--- src/rtl/pollable_memory_pkg.sv ---
// Shared definitions for the pollable RAM arbiter: FSM encoding and port indices.
package pollable_memory_pkg;

   typedef enum logic [1:0] {
      IDLE     = 2'd0,
      ACCESS   = 2'd1,
      COMPLETE = 2'd2
   } state_t;

   localparam logic PORT_HOST     = 1'b0;
   localparam logic PORT_INTERNAL = 1'b1;

endpackage

--- src/rtl/round_robin_pick2.sv ---
// Two-way round-robin pick: a lone requester always wins, a tie goes to the port
// opposite last_grant. Purely combinational.
module round_robin_pick2 (
   input  logic [1:0] eligible,
   input  logic       last_grant,
   output logic       grant_valid,
   output logic       grant_index
);

   always_comb begin
      grant_valid = |eligible;
      grant_index = eligible[1];
      if (&eligible)
         grant_index = ~last_grant;
   end

endmodule

--- src/rtl/pollable_memory_arbiter.sv ---
// Serialises single-word accesses from two req/ack ports onto one registered RAM port.
// Latency: request sampled in IDLE -> ack 3 cycles later; one access per 3 clocks.
module pollable_memory_arbiter
   import pollable_memory_pkg::*;
#(
   parameter int ADDR_WIDTH = 8,
   parameter int DATA_WIDTH = 16
) (
   input  logic                  clock50,
   input  logic                  reset,
   input  logic                  req0,
   input  logic                  we0,
   input  logic [ADDR_WIDTH-1:0] addr0,
   input  logic [DATA_WIDTH-1:0] wdata0,
   output logic                  ack0,
   output logic [DATA_WIDTH-1:0] rdata0,
   input  logic                  req1,
   input  logic                  we1,
   input  logic [ADDR_WIDTH-1:0] addr1,
   input  logic [DATA_WIDTH-1:0] wdata1,
   output logic                  ack1,
   output logic [DATA_WIDTH-1:0] rdata1,
   output logic [ADDR_WIDTH-1:0] ram_addr,
   output logic [DATA_WIDTH-1:0] ram_din,
   output logic                  ram_we,
   input  logic [DATA_WIDTH-1:0] ram_dout,
   output logic                  busy
);

   state_t state;
   logic   grant;
   logic   last_grant;
   logic   wr_op;
   logic   grant_valid;
   logic   grant_index;
   logic [1:0] eligible;

   // A port whose ack is still high is finishing its handshake and must not re-win.
   assign eligible = {req1 & ~ack1, req0 & ~ack0};

   round_robin_pick2 u_pick (
      .eligible    (eligible),
      .last_grant  (last_grant),
      .grant_valid (grant_valid),
      .grant_index (grant_index)
   );

   always_ff @(posedge clock50) begin
      if (reset) begin
         state      <= IDLE;
         grant      <= PORT_HOST;
         last_grant <= PORT_INTERNAL;
         wr_op      <= 1'b0;
         ack0       <= 1'b0;
         ack1       <= 1'b0;
         rdata0     <= '0;
         rdata1     <= '0;
         ram_addr   <= '0;
         ram_din    <= '0;
         ram_we     <= 1'b0;
         busy       <= 1'b0;
      end else begin
         ack0 <= 1'b0;
         ack1 <= 1'b0;
         case (state)
            IDLE: begin
               if (grant_valid) begin
                  grant      <= grant_index;
                  last_grant <= grant_index;
                  if (grant_index == PORT_INTERNAL) begin
                     ram_addr <= addr1;
                     ram_din  <= wdata1;
                     ram_we   <= we1;
                     wr_op    <= we1;
                  end else begin
                     ram_addr <= addr0;
                     ram_din  <= wdata0;
                     ram_we   <= we0;
                     wr_op    <= we0;
                  end
                  busy  <= 1'b1;
                  state <= ACCESS;
               end
            end
            ACCESS: begin
               ram_we <= 1'b0;
               state  <= COMPLETE;
            end
            COMPLETE: begin
               if (grant == PORT_INTERNAL) begin
                  ack1 <= 1'b1;
                  if (!wr_op)
                     rdata1 <= ram_dout;
               end else begin
                  ack0 <= 1'b1;
                  if (!wr_op)
                     rdata0 <= ram_dout;
               end
               busy  <= 1'b0;
               state <= IDLE;
            end
            default: state <= IDLE;
         endcase
      end
   end

endmodule

--- config.mk ---
export PLATFORM = ihp-sg13g2
export DESIGN_NAME = pollable_memory_arbiter
export DESIGN_NICKNAME = d
export VERILOG_FILES = /design/src/rtl/pollable_memory_pkg.sv /design/src/rtl/round_robin_pick2.sv /design/src/rtl/pollable_memory_arbiter.sv
export SDC_FILE = /design/constraint.sdc
export NUM_CORES = 1
export LEC_CHECK = 0
export BUFFER_PORTS_ARGS = -buffer_cell sg13g2_buf_2
export CAP_MARGIN = 10
export CORE_MARGIN = 24
export CORE_UTILIZATION = 54
export CTS_CLUSTER_DIAMETER = 200
export DETAILED_ROUTE_END_ITERATION = 8
export GPL_TIMING_DRIVEN = 0
export PLACE_DENSITY = 0.87
export SETUP_SLACK_MARGIN = 0.4
export SYNTH_ARGS = -nofsm -noshare
export SYNTH_HDL_FRONTEND = slang
export SYNTH_SLANG_ARGS = --single-unit
--- constraint.sdc ---
create_clock -name clock50 -period 2.4 [get_ports clock50]
set_clock_uncertainty 0.05 [all_clocks]
set_input_delay 0.12 -clock clock50 [delete_from_list [all_inputs] [get_ports clock50]]
set_output_delay 0.12 -clock clock50 [all_outputs]
set_load 0.005 [all_outputs]
==> flow_summary.json, run 1 <==
{
  "nets": 683,
  "worst_pin_slew_ns": 0.329,
  "critPathCaptureType": "register",
  "avgSynthCellArea_sq_um": 17.8,
  "fin_crit_ns": 1.90,
  "port_buffers": 129,
  "cts_buffer_depth": 2,
  "drv_fanout": 1,
  "routed_wl_mm": 20.1,
  "die_y_um": 150,
  "cts_buffers": 17,
  "htreeDepth": 4,
  "max_freq_mhz": 526,
  "dp_slack_ns": 1.02,
  "status": "finished with violations",
  "ys.warnings.count": 1,
  "irDropWorstVdd_mv": 3.71,
  "drtIter0Drc": 377,
  "critical_path_class": "register to register",
  "worstPathRequired_ns": 2.56,
  "antenna_found_initial": 0,
  "die_area_sq_um": 22500,
  "dp.cells": 530,
  "syn_inst": 317,
  "drt_first_pass_iters": 4,
  "cts.sink_count": 65,
  "grt.overflow.total": 0,
  "n_fill_cell": 282,
  "antenna_cells": 0,
  "clk_latency_ns": 0.33,
  "finalSetupTns_ns": 0,
  "netlist_area_sq_um": 5640,
  "period_share_pct": 79.3,
  "place_area_sq_um": 7420,
  "hpwl_mm": 12.4,
  "cts_setup_buffers": 0,
  "crit_path_max_fanout": 8,
  "hold_buffers": 64,
  "num_io_pins": 130,
  "rsz0062_at_grt": "no",
  "cts_resized": 0,
  "min_path_type": "input pin to register",
  "post_route_cells_drive_above_1_share_pct": 33.5,
  "maxCapViolCount": 0,
  "start_kind": "register",
  "fp.dieW_um": 150,
  "drt-vias-per-instance": 5.93,
  "grt_max_degree": 17,
  "grt_pass1_vias": 3621,
  "worstPathArrival_ns": 2.06,
  "num_tap_cells": 0,
  "drc": 0,
  "slew_violations": 0,
  "area_growth_syn_to_layout_pct": 58.5,
  "ys_types": 25,
  "clk_pin_slew_ns": 0.03,
  "clockRootBuffer": "buf_4",
  "violations": "fanout limit",
  "rows": 26,
  "grt_usage_pct": 12.2,
  "slew_headroom_pct": 86.9,
  "holdWs_ns": 0.0772,
  "drtAntennaViolNets": 0,
  "setup_slack_ns": 0.498,
  "ys_ff_latch": 65,
  "final_util_pct": 89.3,
  "vias": 3715,
  "gp_congestion": 0.530,
  "stdcell_area_sq_um": 8930,
  "setup_violations": 0,
  "wl_per_cell_um": 32.1,
  "leakage_nw": 160,
  "cts_tree": "done",
  "power_density_nw_per_um2": 319,
  "floorplan.initialDensity_pct": 56.3,
  "grt_pass1_wl_mm": 28.9,
  "power.total_mw": 2.85,
  "core_area_sq_um": 10000,
  "fin_cells": 626,
  "seq_area_frac_synth_pct": 56.5,
  "hold_viol": 0
}
final cells by class:
cell class	count	area (sq um)	share of cell area (%)
Sequential cell	65	3180	35.6
Timing Repair Buffer	213	2360	26.4
Clock buffer	17	392	4.39
Inverter	3	16.3	0.183
Buffer	23	318	3.55
Tie cell	65	472	5.28
Clock inverter	15	81.6	0.914
Multi-Input combinational cell	225	2110	23.6
state kept, by name (all words and copies together) (netlist names), 2 cells and up:
name / cells
rdata1: 16
rdata0: 16
state: 2
ram_din: 16
ram_addr: 8
synthesized netlist by cell type:
library cell,count,area share (%)
buf_2,2,0.32
nand4_1,1,0.19
nand2_1,72,9.3
tiehi,1,0.13
or2_2,1,0.19
buf_4,9,2.3
o21ai_1,26,4.2
nand2b_2,1,0.26
buf_8,5,2.1
nand2b_1,3,0.48
nand3b_1,1,0.23
a21oi_1,63,10
a21oi_2,21,5.4
nor2_1,1,0.13
nand2_2,21,4.1
inv_1,3,0.29
and2_1,3,0.48
a22oi_1,2,0.39
or3_2,2,0.52
buf_1,7,0.90
nor2b_1,1,0.16
nor3_1,2,0.32
dfrbpq_1,65,57
nor3_2,2,0.58
a21o_1,2,0.45
kinds of logic after synthesis:
kind of cell	share of synthesized area, %
DFF	56.5
buffers and inverters	5.92
AOI/OAI and AO/OA	20.6
and+or+nand+nor	16.9
other	0.129
power breakdown:
part,internal [mW],total (mW),switching [mW]
clock network,0.521,0.866,0.345
registers,1.55,1.58,0.0302
logic,0.209,0.407,0.198
total,2.28,2.85,0.573
critical path, cell delays in order (launching register included):
cell and delay, ns:
dfrbpq_1 0.20, nand2b_1 0.17, a21oi_2 0.13, buf_2 0.12
buf_1 0.22, buf_8 0.14, buf_1 0.17, o21ai_1 0.10
a21oi_1 0.09, dlygate4sd3_1 0.39
per-layer routing:
metal | GRT usage [%] | wire length (um) | vias to the layer above
Metal1 | - | - | 1675
Metal2 | 33.3 | 10600 | 1732
Metal3 | 14.5 | 6700 | 299
Metal4 | 3.89 | 2730 | 9
Metal5 | 0 | 42 | -
layout by cell type (no fill, tap or decap):
| cell type | Yosys | layout |
|---|---|---|
| a21oi_1 | 63 | 63 |
| nand3b_1 | 1 | 1 |
| tiehi | 1 | 65 |
| nand2b_2 | 1 | 1 |
| buf_4 | 9 | 10 |
| and2_1 | 3 | 3 |
| nand2b_1 | 3 | 3 |
| a21oi_2 | 21 | 21 |
| or3_2 | 2 | 2 |
| dfrbpq_1 | 65 | 65 |
| a22oi_1 | 2 | 2 |
| buf_8 | 5 | 21 |
| o21ai_1 | 26 | 26 |
| nor2b_1 | 1 | 1 |
| nand2_1 | 72 | 72 |
| or2_2 | 1 | 1 |
| inv_1 | 3 | 18 |
| buf_1 | 7 | 27 |
| a21o_1 | 2 | 2 |
| nor3_1 | 2 | 2 |
| nor2_1 | 1 | 1 |
| nand2_2 | 21 | 21 |
| nor3_2 | 2 | 2 |
| nand4_1 | 1 | 1 |
| dlygate4sd3_1 | 0 | 64 |
| buf_2 | 2 | 131 |
path summary, 6_finish.rpt:
| path | startpoint | to | slack (ns) | cells past startpoint |
|---|---|---|---|---|
| hold reg to reg | rdata1[6] | rdata1[6] | 0.26 | 2 |
| setup reg to reg | ack1 | ram_addr[3] | 0.50 | 9 |
| setup / recovery | ack1 | ram_addr[3] | 0.50 | 9 |
| hold / removal | we0 | wr_op | 0.08 | 3 |
Power figures use the tool's default switching activity.
==> inputs of run 2 (changes only) <==
--- a/config.mk
+++ b/config.mk
@@ -5,14 +5,15 @@
 export SDC_FILE = /design/constraint.sdc
 export NUM_CORES = 1
 export LEC_CHECK = 0
+export ABC_AREA = 1
 export BUFFER_PORTS_ARGS = -buffer_cell sg13g2_buf_2
 export CAP_MARGIN = 10
 export CORE_MARGIN = 24
-export CORE_UTILIZATION = 54
+export CORE_UTILIZATION = 45
 export CTS_CLUSTER_DIAMETER = 200
 export DETAILED_ROUTE_END_ITERATION = 8
 export GPL_TIMING_DRIVEN = 0
-export PLACE_DENSITY = 0.87
+export PLACE_DENSITY = 0.78
 export SETUP_SLACK_MARGIN = 0.4
 export SYNTH_ARGS = -nofsm -noshare
 export SYNTH_HDL_FRONTEND = slang
==> constraint.sdc (replaced) <==
create_clock -name clock50 -period 1.6 [get_ports clock50]
set_clock_uncertainty 0.05 [all_clocks]
set_input_delay 0.08 -clock clock50 [delete_from_list [all_inputs] [get_ports clock50]]
set_output_delay 0.08 -clock clock50 [all_outputs]
set_load 0.005 [all_outputs]
==> flow_summary.json, run 2 <==
{
  "leakage_nw": 251,
  "holdPathStages": 3,
  "drt-vias-per-instance": 5.19,
  "rsz0062_at_grt": "no",
  "antenna_found_initial": 0,
  "hold_viol": 0,
  "nets": 724,
  "drc": 0,
  "worst_pin_slew_ns": 0.198,
  "num_io_pins": 130,
  "gp_congestion": 0.566,
  "wl_per_cell_um": 26.0,
  "min_path_type": "input pin to register",
  "slew_headroom_pct": 92.1,
  "core_area_sq_um": 11700,
  "clk_latency_ns": 0.33,
  "status": "finished with violations",
  "seq_area_frac_synth_pct": 57.9,
  "cts_buffer_depth": 2,
  "routed_wl_mm": 17.3,
  "antenna_cells": 0,
  "rows": 28,
  "dp_slack_ns": -0.00800,
  "crit_path_frequent_cell": "buf_8",
  "htreeDepth": 4,
  "pwr-share-seq_pct": 56.0,
  "ys_ff_latch": 65,
  "cts_buffers": 17,
  "reg2regPathDepth": 10,
  "crit_slowest_cell": "dfrbpq_2",
  "num_tap_cells": 0,
  "metal4WireLength_um": 921,
  "grt_usage_pct": 9.17,
  "biggestRegsByFlops": "ram_din: 16 flops, rdata0: 16 flops, rdata1: 16 flops",
  "slew_violations": 0,
  "dp.cells": 561,
  "drv_fanout": 1,
  "period_share_pct": 72.4,
  "p_clk_share_pct": 29.8,
  "fp.dieW_um": 159,
  "drtAntennaViolNets": 0,
  "comb_power_share_pct": 14.2,
  "grt.overflow.total": 0,
  "route.metal3.wl_mm": 7.35,
  "cp_num_cells": 10,
  "switchingPower_uw": 812,
  "worstPathArrival_ns": 1.32,
  "mostFrequentLayoutCells": "buf_2 (152), dlygate4sd3_1 (66), tiehi (65), dfrbpq_1 (64), a21oi_1 (59)",
  "area_growth_syn_to_layout_pct": 64.3,
  "crit_path_cell_trace": "nand2b_1 -> a21oi_2 -> buf_8 -> inv_2 -> buf_4 -> buf_8 -> buf_8 -> buf_8 -> nor2_2 -> a21oi_1",
  "crit_buf_inv": 6,
  "cts.sink_count": 65,
  "grt_pass1_vias": 3540,
  "port_buffers": 128,
  "cell_internal_pwr_mw": 3.44,
  "cp_top_family": "buffers and inverters",
  "netSwitchingFraction_pct": 19.1,
  "start_kind": "register",
  "vias": 3465,
  "grt_max_degree": 17,
  "netlist_area_sq_um": 5500,
  "synth.largest_area_cell": "dfrbpq_1",
  "avgSynthCellArea_sq_um": 15.9,
  "hpwl_mm": 12.2,
  "post_route_cells_drive_above_1_share_pct": 29.1,
  "crit_path_max_fanout": 8,
  "ys.warnings.count": 1,
  "synth-main-ff-cell": "dfrbpq_1",
  "drtIter0Drc": 280,
  "setup_violations": 0,
  "max_stage_delay_ns": 0.19,
  "syn_inst": 345,
  "ys_top_cells_by_area": "dfrbpq_1 (58%), a21oi_1 (9.9%), o21ai_1 (9.2%)",
  "worstPathRequired_ns": 1.76,
  "synth_most_common_cell": "dfrbpq_1",
  "fin_cells": 667,
  "critical_path_class": "register to register",
  "die_area_sq_um": 25100,
  "drt_first_pass_iters": 4,
  "wl_metal2_mm": 9.05,
  "cts_tree": "done",
  "ys_types": 19,
  "fin_crit_ns": 1.16,
  "final_util_pct": 77.3,
  "grt_pass1_wl_mm": 25.9,
  "floorplan.initialDensity_pct": 47.0,
  "power_density_nw_per_um2": 471,
  "violations": "fanout limit",
  "netlist.area_leader.share_pct": 57.9,
  "critPathCaptureType": "register",
  "clockRootBuffer": "buf_4",
  "maxCapViolCount": 0,
  "clk_pin_slew_ns": 0.03,
  "setup_slack_ns": 0.442,
  "die_y_um": 159,
  "yosys-top-cells-count": "dfrbpq_1 (65), a21oi_1 (60), o21ai_1 (56)",
  "final_common_cell": "buf_2",
  "max_freq_mhz": 863,
  "holdWs_ns": 0.00975,
  "irDropWorstVdd_mv": 8.65
}
-- run 2: repair_timing --
| action | CTS | global route |
|---|---|---|
| hold endpoints to repair | 59 | 0 |
| setup buffers | 1 | 7 |
| pin swaps | 1 | 4 |
| hold buffers | 66 | 0 |
| setup endpoints to repair | 29 | 54 |
| resized for setup | 10 | 23 |
-- run 2: cell families after synthesis --
logic type             synth area share, %
AO/OA/AOI/OAI                         19.4
buffers and inverters                 7.82
flip-flops                            57.9
other                                0.132
AND/OR/NAND/NOR                       14.7
-- run 2: power groups by stage --
stage	logic [mW]	clock network (mW)	registers, mW
after floorplan	0.214	0	2.40
after global placement	0.408	0	2.40
after detailed placement	0.443	0	2.40
after CTS	0.561	1.29	2.38
after global routing	0.660	1.35	2.39
final	0.605	1.27	2.38
-- run 2: per-layer routing --
metal | track usage (%) | vias up | share of wire [%]
Metal1 | - | 1739 | -
Metal2 | 23.5 | 1588 | 52
Metal3 | 13.8 | 136 | 42
Metal4 | 0.525 | 2 | 5.3
Metal5 | 0 | - | 0.081
-- run 2: metrics by stage --
stage	power, mW	area, sq um	TNS (ns)
after global placement	2.81	7120	0
final	4.26	9030	0
after detailed placement	2.84	7300	-0.0125
after global routing	4.40	9030	0
after floorplan	2.61	5960	0
after CTS	4.23	8900	0
-- run 2: worst reg2reg max path, stage by stage, from the launching register on --
cell	delay [ns]
dfrbpq_2	0.19
nand2b_1	0.11
a21oi_2	0.11
buf_8	0.11
inv_2	0.03
buf_4	0.08
buf_8	0.08
buf_8	0.08
buf_8	0.08
nor2_2	0.06
a21oi_1	0.06
-- run 2: final timing paths --
path	slack [ns]	endpoint	startpoint
setup reg to reg	0.44	ram_addr[6]	ack1
hold / removal	0.01	wr_op	reset
setup / recovery	0.44	ram_addr[6]	ack1
hold reg to reg	0.24	rdata1[12]	rdata1[12]
-- run 2: layout make-up --
class                      count  area (sq um)
buffer                        23           210
tie                           65           472
clock inverter                15          81.6
timing repair buffer         226          2570
fill                         464          2650
clock buffer                  17           392
inverter                      40           221
multi-input combinational    216          1900
sequential                    65          3190
==> inputs of run 3 (changes only) <==
--- a/config.mk
+++ b/config.mk
@@ -9,11 +9,11 @@
 export BUFFER_PORTS_ARGS = -buffer_cell sg13g2_buf_2
 export CAP_MARGIN = 10
 export CORE_MARGIN = 24
-export CORE_UTILIZATION = 45
+export CORE_UTILIZATION = 50
 export CTS_CLUSTER_DIAMETER = 200
 export DETAILED_ROUTE_END_ITERATION = 8
 export GPL_TIMING_DRIVEN = 0
-export PLACE_DENSITY = 0.78
+export PLACE_DENSITY = 0.82
 export SETUP_SLACK_MARGIN = 0.4
 export SYNTH_ARGS = -nofsm -noshare
 export SYNTH_HDL_FRONTEND = slang
==> constraint.sdc (replaced) <==
create_clock -name clock50 -period 1.2 [get_ports clock50]
set_clock_uncertainty 0.05 [all_clocks]
set_input_delay 0.06 -clock clock50 [delete_from_list [all_inputs] [get_ports clock50]]
set_output_delay 0.06 -clock clock50 [all_outputs]
set_load 0.005 [all_outputs]
==> flow_summary.json, run 3 <==
{
  "status": "stopped before the end",
  "haltStage": "global routing (5_1_grt)",
  "error_line": "[ERROR DPL-0038] Utilization greater than 100%, impossible to legalize",
  "clockRootBuffer": "buf_4",
  "die_y_um": 153,
  "grt_max_degree": 17,
  "ys.warnings.count": 1,
  "synth.largest_area_cell": "dfrbpq_1",
  "synth-main-ff-cell": "dfrbpq_1",
  "netlist_area_sq_um": 5500,
  "worst_endpoint_kind": "register input",
  "hpwl_mm": 12.1,
  "dp_slack_ns": -0.354,
  "cts_buffer_depth": 2,
  "fp.dieW_um": 153,
  "netlist.area_leader.share_pct": 57.9,
  "avgSynthCellArea_sq_um": 15.9,
  "cts.sink_count": 65,
  "crit_endpoint": "ram_we$_SDFFE_PP0P_/D",
  "ys_types": 19,
  "syn_inst": 345,
  "cts_buffers": 17,
  "port_buffers": 128,
  "gp_congestion": 0.571,
  "floorplan.initialDensity_pct": 51.5,
  "rows": 27,
  "htreeDepth": 4,
  "num_io_pins": 130,
  "yosys-top-cells-count": "dfrbpq_1 (65), a21oi_1 (60), o21ai_1 (56)",
  "ys_top_cells_by_area": "dfrbpq_1 (58%), a21oi_1 (9.9%), o21ai_1 (9.2%)",
  "synth_most_common_cell": "dfrbpq_1",
  "ys_ff_latch": 65,
  "seq_area_frac_synth_pct": 57.9
}
==> run 3: cells by family after synthesis <==
kind of cell / synth area share [%]
AND/OR/NAND/NOR: 14.7
flip-flops: 57.9
AO/OA/AOI/OAI: 19.4
other: 0.132
buffers and inverters: 7.82
==> run 3: what timing repair did <==
| item | in CTS |
|---|---|
| gates resized for setup | 136 |
| endpoints found under the setup margin | 62 |
| hold endpoints to repair | 59 |
| hold buffers | 70 |
| pin swaps | 38 |
| setup buffers | 36 |
==> run 3: per-stage QoR <==
step / instances / setup TNS, ns / util, % / instance area (sq um) / hold slack, ns
after floorplan: 409 / 0 / - / 6050 / 0.115
after global placement: 537 / 0 / 67.5 / 7210 / 0.183
after detailed placement: 561 / -3.86 / 69.2 / 7390 / 0.189
after CTS: 699 / 0 / 96.3 / 10300 / -0.0590
==> inputs of run 4 (changes only) <==
--- a/config.mk
+++ b/config.mk
@@ -9,12 +9,10 @@
 export BUFFER_PORTS_ARGS = -buffer_cell sg13g2_buf_2
 export CAP_MARGIN = 10
 export CORE_MARGIN = 24
-export CORE_UTILIZATION = 50
-export CTS_CLUSTER_DIAMETER = 200
+export CORE_UTILIZATION = 40
 export DETAILED_ROUTE_END_ITERATION = 8
 export GPL_TIMING_DRIVEN = 0
-export PLACE_DENSITY = 0.82
-export SETUP_SLACK_MARGIN = 0.4
+export PLACE_DENSITY_LB_ADDON = 0.15
 export SYNTH_ARGS = -nofsm -noshare
 export SYNTH_HDL_FRONTEND = slang
 export SYNTH_SLANG_ARGS = --single-unit
==> flow_summary.json, run 4 (synthesized netlist as in run 2, its figures left out) <==
{
  "status": "finished with violations",
  "violations": "fanout limit",
  "n_fill_cell": 673,
  "num_io_pins": 130,
  "clockRootBuffer": "buf_4",
  "hpwl_mm": 12.1,
  "min_path_type": "input pin to register",
  "worstPathArrival_ns": 1.32,
  "routed_wl_mm": 16.7,
  "setup_violations": 0,
  "critPathCaptureType": "register",
  "worstPathRequired_ns": 1.36,
  "num_tap_cells": 0,
  "hold_viol": 0,
  "slew_headroom_pct": 91.1,
  "drc": 0,
  "clk_pin_slew_ns": 0.03,
  "clk_latency_ns": 0.33,
  "drv_fanout": 1,
  "power.total_mw": 5.66,
  "final_common_cell": "buf_2",
  "power_density_nw_per_um2": 626,
  "gp_congestion": 0.545,
  "period_share_pct": 96.2,
  "wl_per_cell_um": 25.0,
  "critical_path_class": "register to register",
  "worst_pin_slew_ns": 0.223,
  "pwr-share-seq_pct": 56.0,
  "antenna_found_initial": 0,
  "biggestRegsByFlops": "ram_din: 16 flops, rdata0: 16 flops, rdata1: 16 flops",
  "mostFrequentLayoutCells": "buf_2 (150), dlygate4sd3_1 (69), tiehi (65), dfrbpq_1 (64), a21oi_1 (60)",
  "port_buffers": 128,
  "core_area_sq_um": 13300,
  "final_util_pct": 68.2,
  "leakage_nw": 332,
  "fin_crit_ns": 1.15,
  "cts_buffers": 17,
  "rows": 30,
  "drtAntennaViolNets": 0,
  "dp.cells": 561,
  "switchingPower_mw": 1.08,
  "holdPathStages": 5,
  "reg2regPathDepth": 11,
  "nets": 727,
  "fp.dieW_um": 165,
  "grt_pass1_wl_mm": 24.5,
  "irDropWorstVdd_mv": 9.50,
  "drt-vias-per-instance": 4.94,
  "htreeDepth": 4,
  "cts.sink_count": 65,
  "vias": 3312,
  "area_growth_syn_to_layout_pct": 64.7,
  "max_stage_delay_ns": 0.18,
  "cts_tree": "done",
  "comb_power_share_pct": 13.9,
  "drt_first_pass_iters": 4,
  "max_freq_mhz": 866,
  "floorplan.initialDensity_pct": 41.4,
  "crit_slowest_cell": "dfrbpq_1",
  "crit_path_max_fanout": 8,
  "crit_path_cell_trace": "inv_1 -> nand2_1 -> a21oi_2 -> buf_8 -> inv_2 -> buf_4 -> buf_8 -> buf_8 -> buf_8 -> nor2_2 -> a21oi_1",
  "die_area_sq_um": 27300,
  "drtIter0Drc": 214,
  "grt_pass1_vias": 3506,
  "cts_buffer_depth": 2,
  "grt_max_degree": 17,
  "netSwitchingFraction_pct": 19.1,
  "antenna_cells": 0,
  "post_route_cells_drive_above_1_share_pct": 28.4,
  "maxCapViolCount": 0,
  "cell_internal_pwr_mw": 4.58,
  "crit_path_frequent_cell": "buf_8",
  "fin_cells": 670,
  "grt_usage_pct": 8.35,
  "slew_violations": 0,
  "p_clk_share_pct": 30.1,
  "start_kind": "register",
  "die_y_um": 165,
  "grt.overflow.total": 0
}
[run 4: what timing repair did]
action,in CTS,in global routing
setup endpoints to repair,36,56
hold buffers,69,0
hold endpoints to repair,59,0
resized for setup,11,18
pin swaps,1,3
setup buffers,2,6
[run 4: worst max-delay path: cells and delay by family, from the launching register on]
kind | cells | cell delay, ns
flip-flops | 1 | 0.18
buffers and inverters | 7 | 0.51
AND/OR/NAND/NOR | 2 | 0.14
AO/OA/AOI/OAI | 2 | 0.16
[run 4: routing by layer]
layer   vias up  GRT usage [%]  wire length (um)
Metal5        -              0                 0
Metal2     1503           21.3              9230
Metal4        0          0.420               393
Metal3       73           12.7              7120
Metal1     1736              -                 -
[run 4: final timing paths]
| kind | start | to | slack [ns] |
|---|---|---|---|
| setup reg to reg | state[0] | ram_addr[6] | 0.05 |
| hold / removal | req0 | ram_we | 0.07 |
| setup / recovery | state[0] | ram_addr[6] | 0.05 |
| hold reg to reg | rdata1[0] | rdata1[0] | 0.24 |
[run 4: area by class of cell]
class | instances | area (sq um) | area share [%]
tie | 65 | 472 | 5.21
timing repair buffer | 229 | 2600 | 28.7
sequential | 65 | 3190 | 35.2
buffer | 23 | 210 | 2.32
clock buffer | 17 | 392 | 4.33
inverter | 40 | 223 | 2.46
multi-input combinational | 216 | 1890 | 20.9
clock inverter | 15 | 81.6 | 0.902
[run 4: metrics by stage]
step,TNS [ns],hold WS (ns),area [sq um],worst slack (ns)
final,0,0.0692,9050,0.0454
after global routing,-0.271,0.0772,9050,-0.0385
after CTS,0,0.0430,8960,0.00893
after detailed placement,-6.04,0.150,7300,-0.354
after global placement,0,0.183,7120,0.0871
after floorplan,0,0.115,5960,0.259
[run 4: power groups by stage]
stage | Sequential, mW | Clock, mW | Combinational (mW)
after floorplan | 3.20 | 0 | 0.286
after global routing | 3.18 | 1.84 | 0.865
after global placement | 3.20 | 0 | 0.550
after detailed placement | 3.20 | 0 | 0.588
final | 3.17 | 1.70 | 0.785
after CTS | 3.17 | 1.74 | 0.752
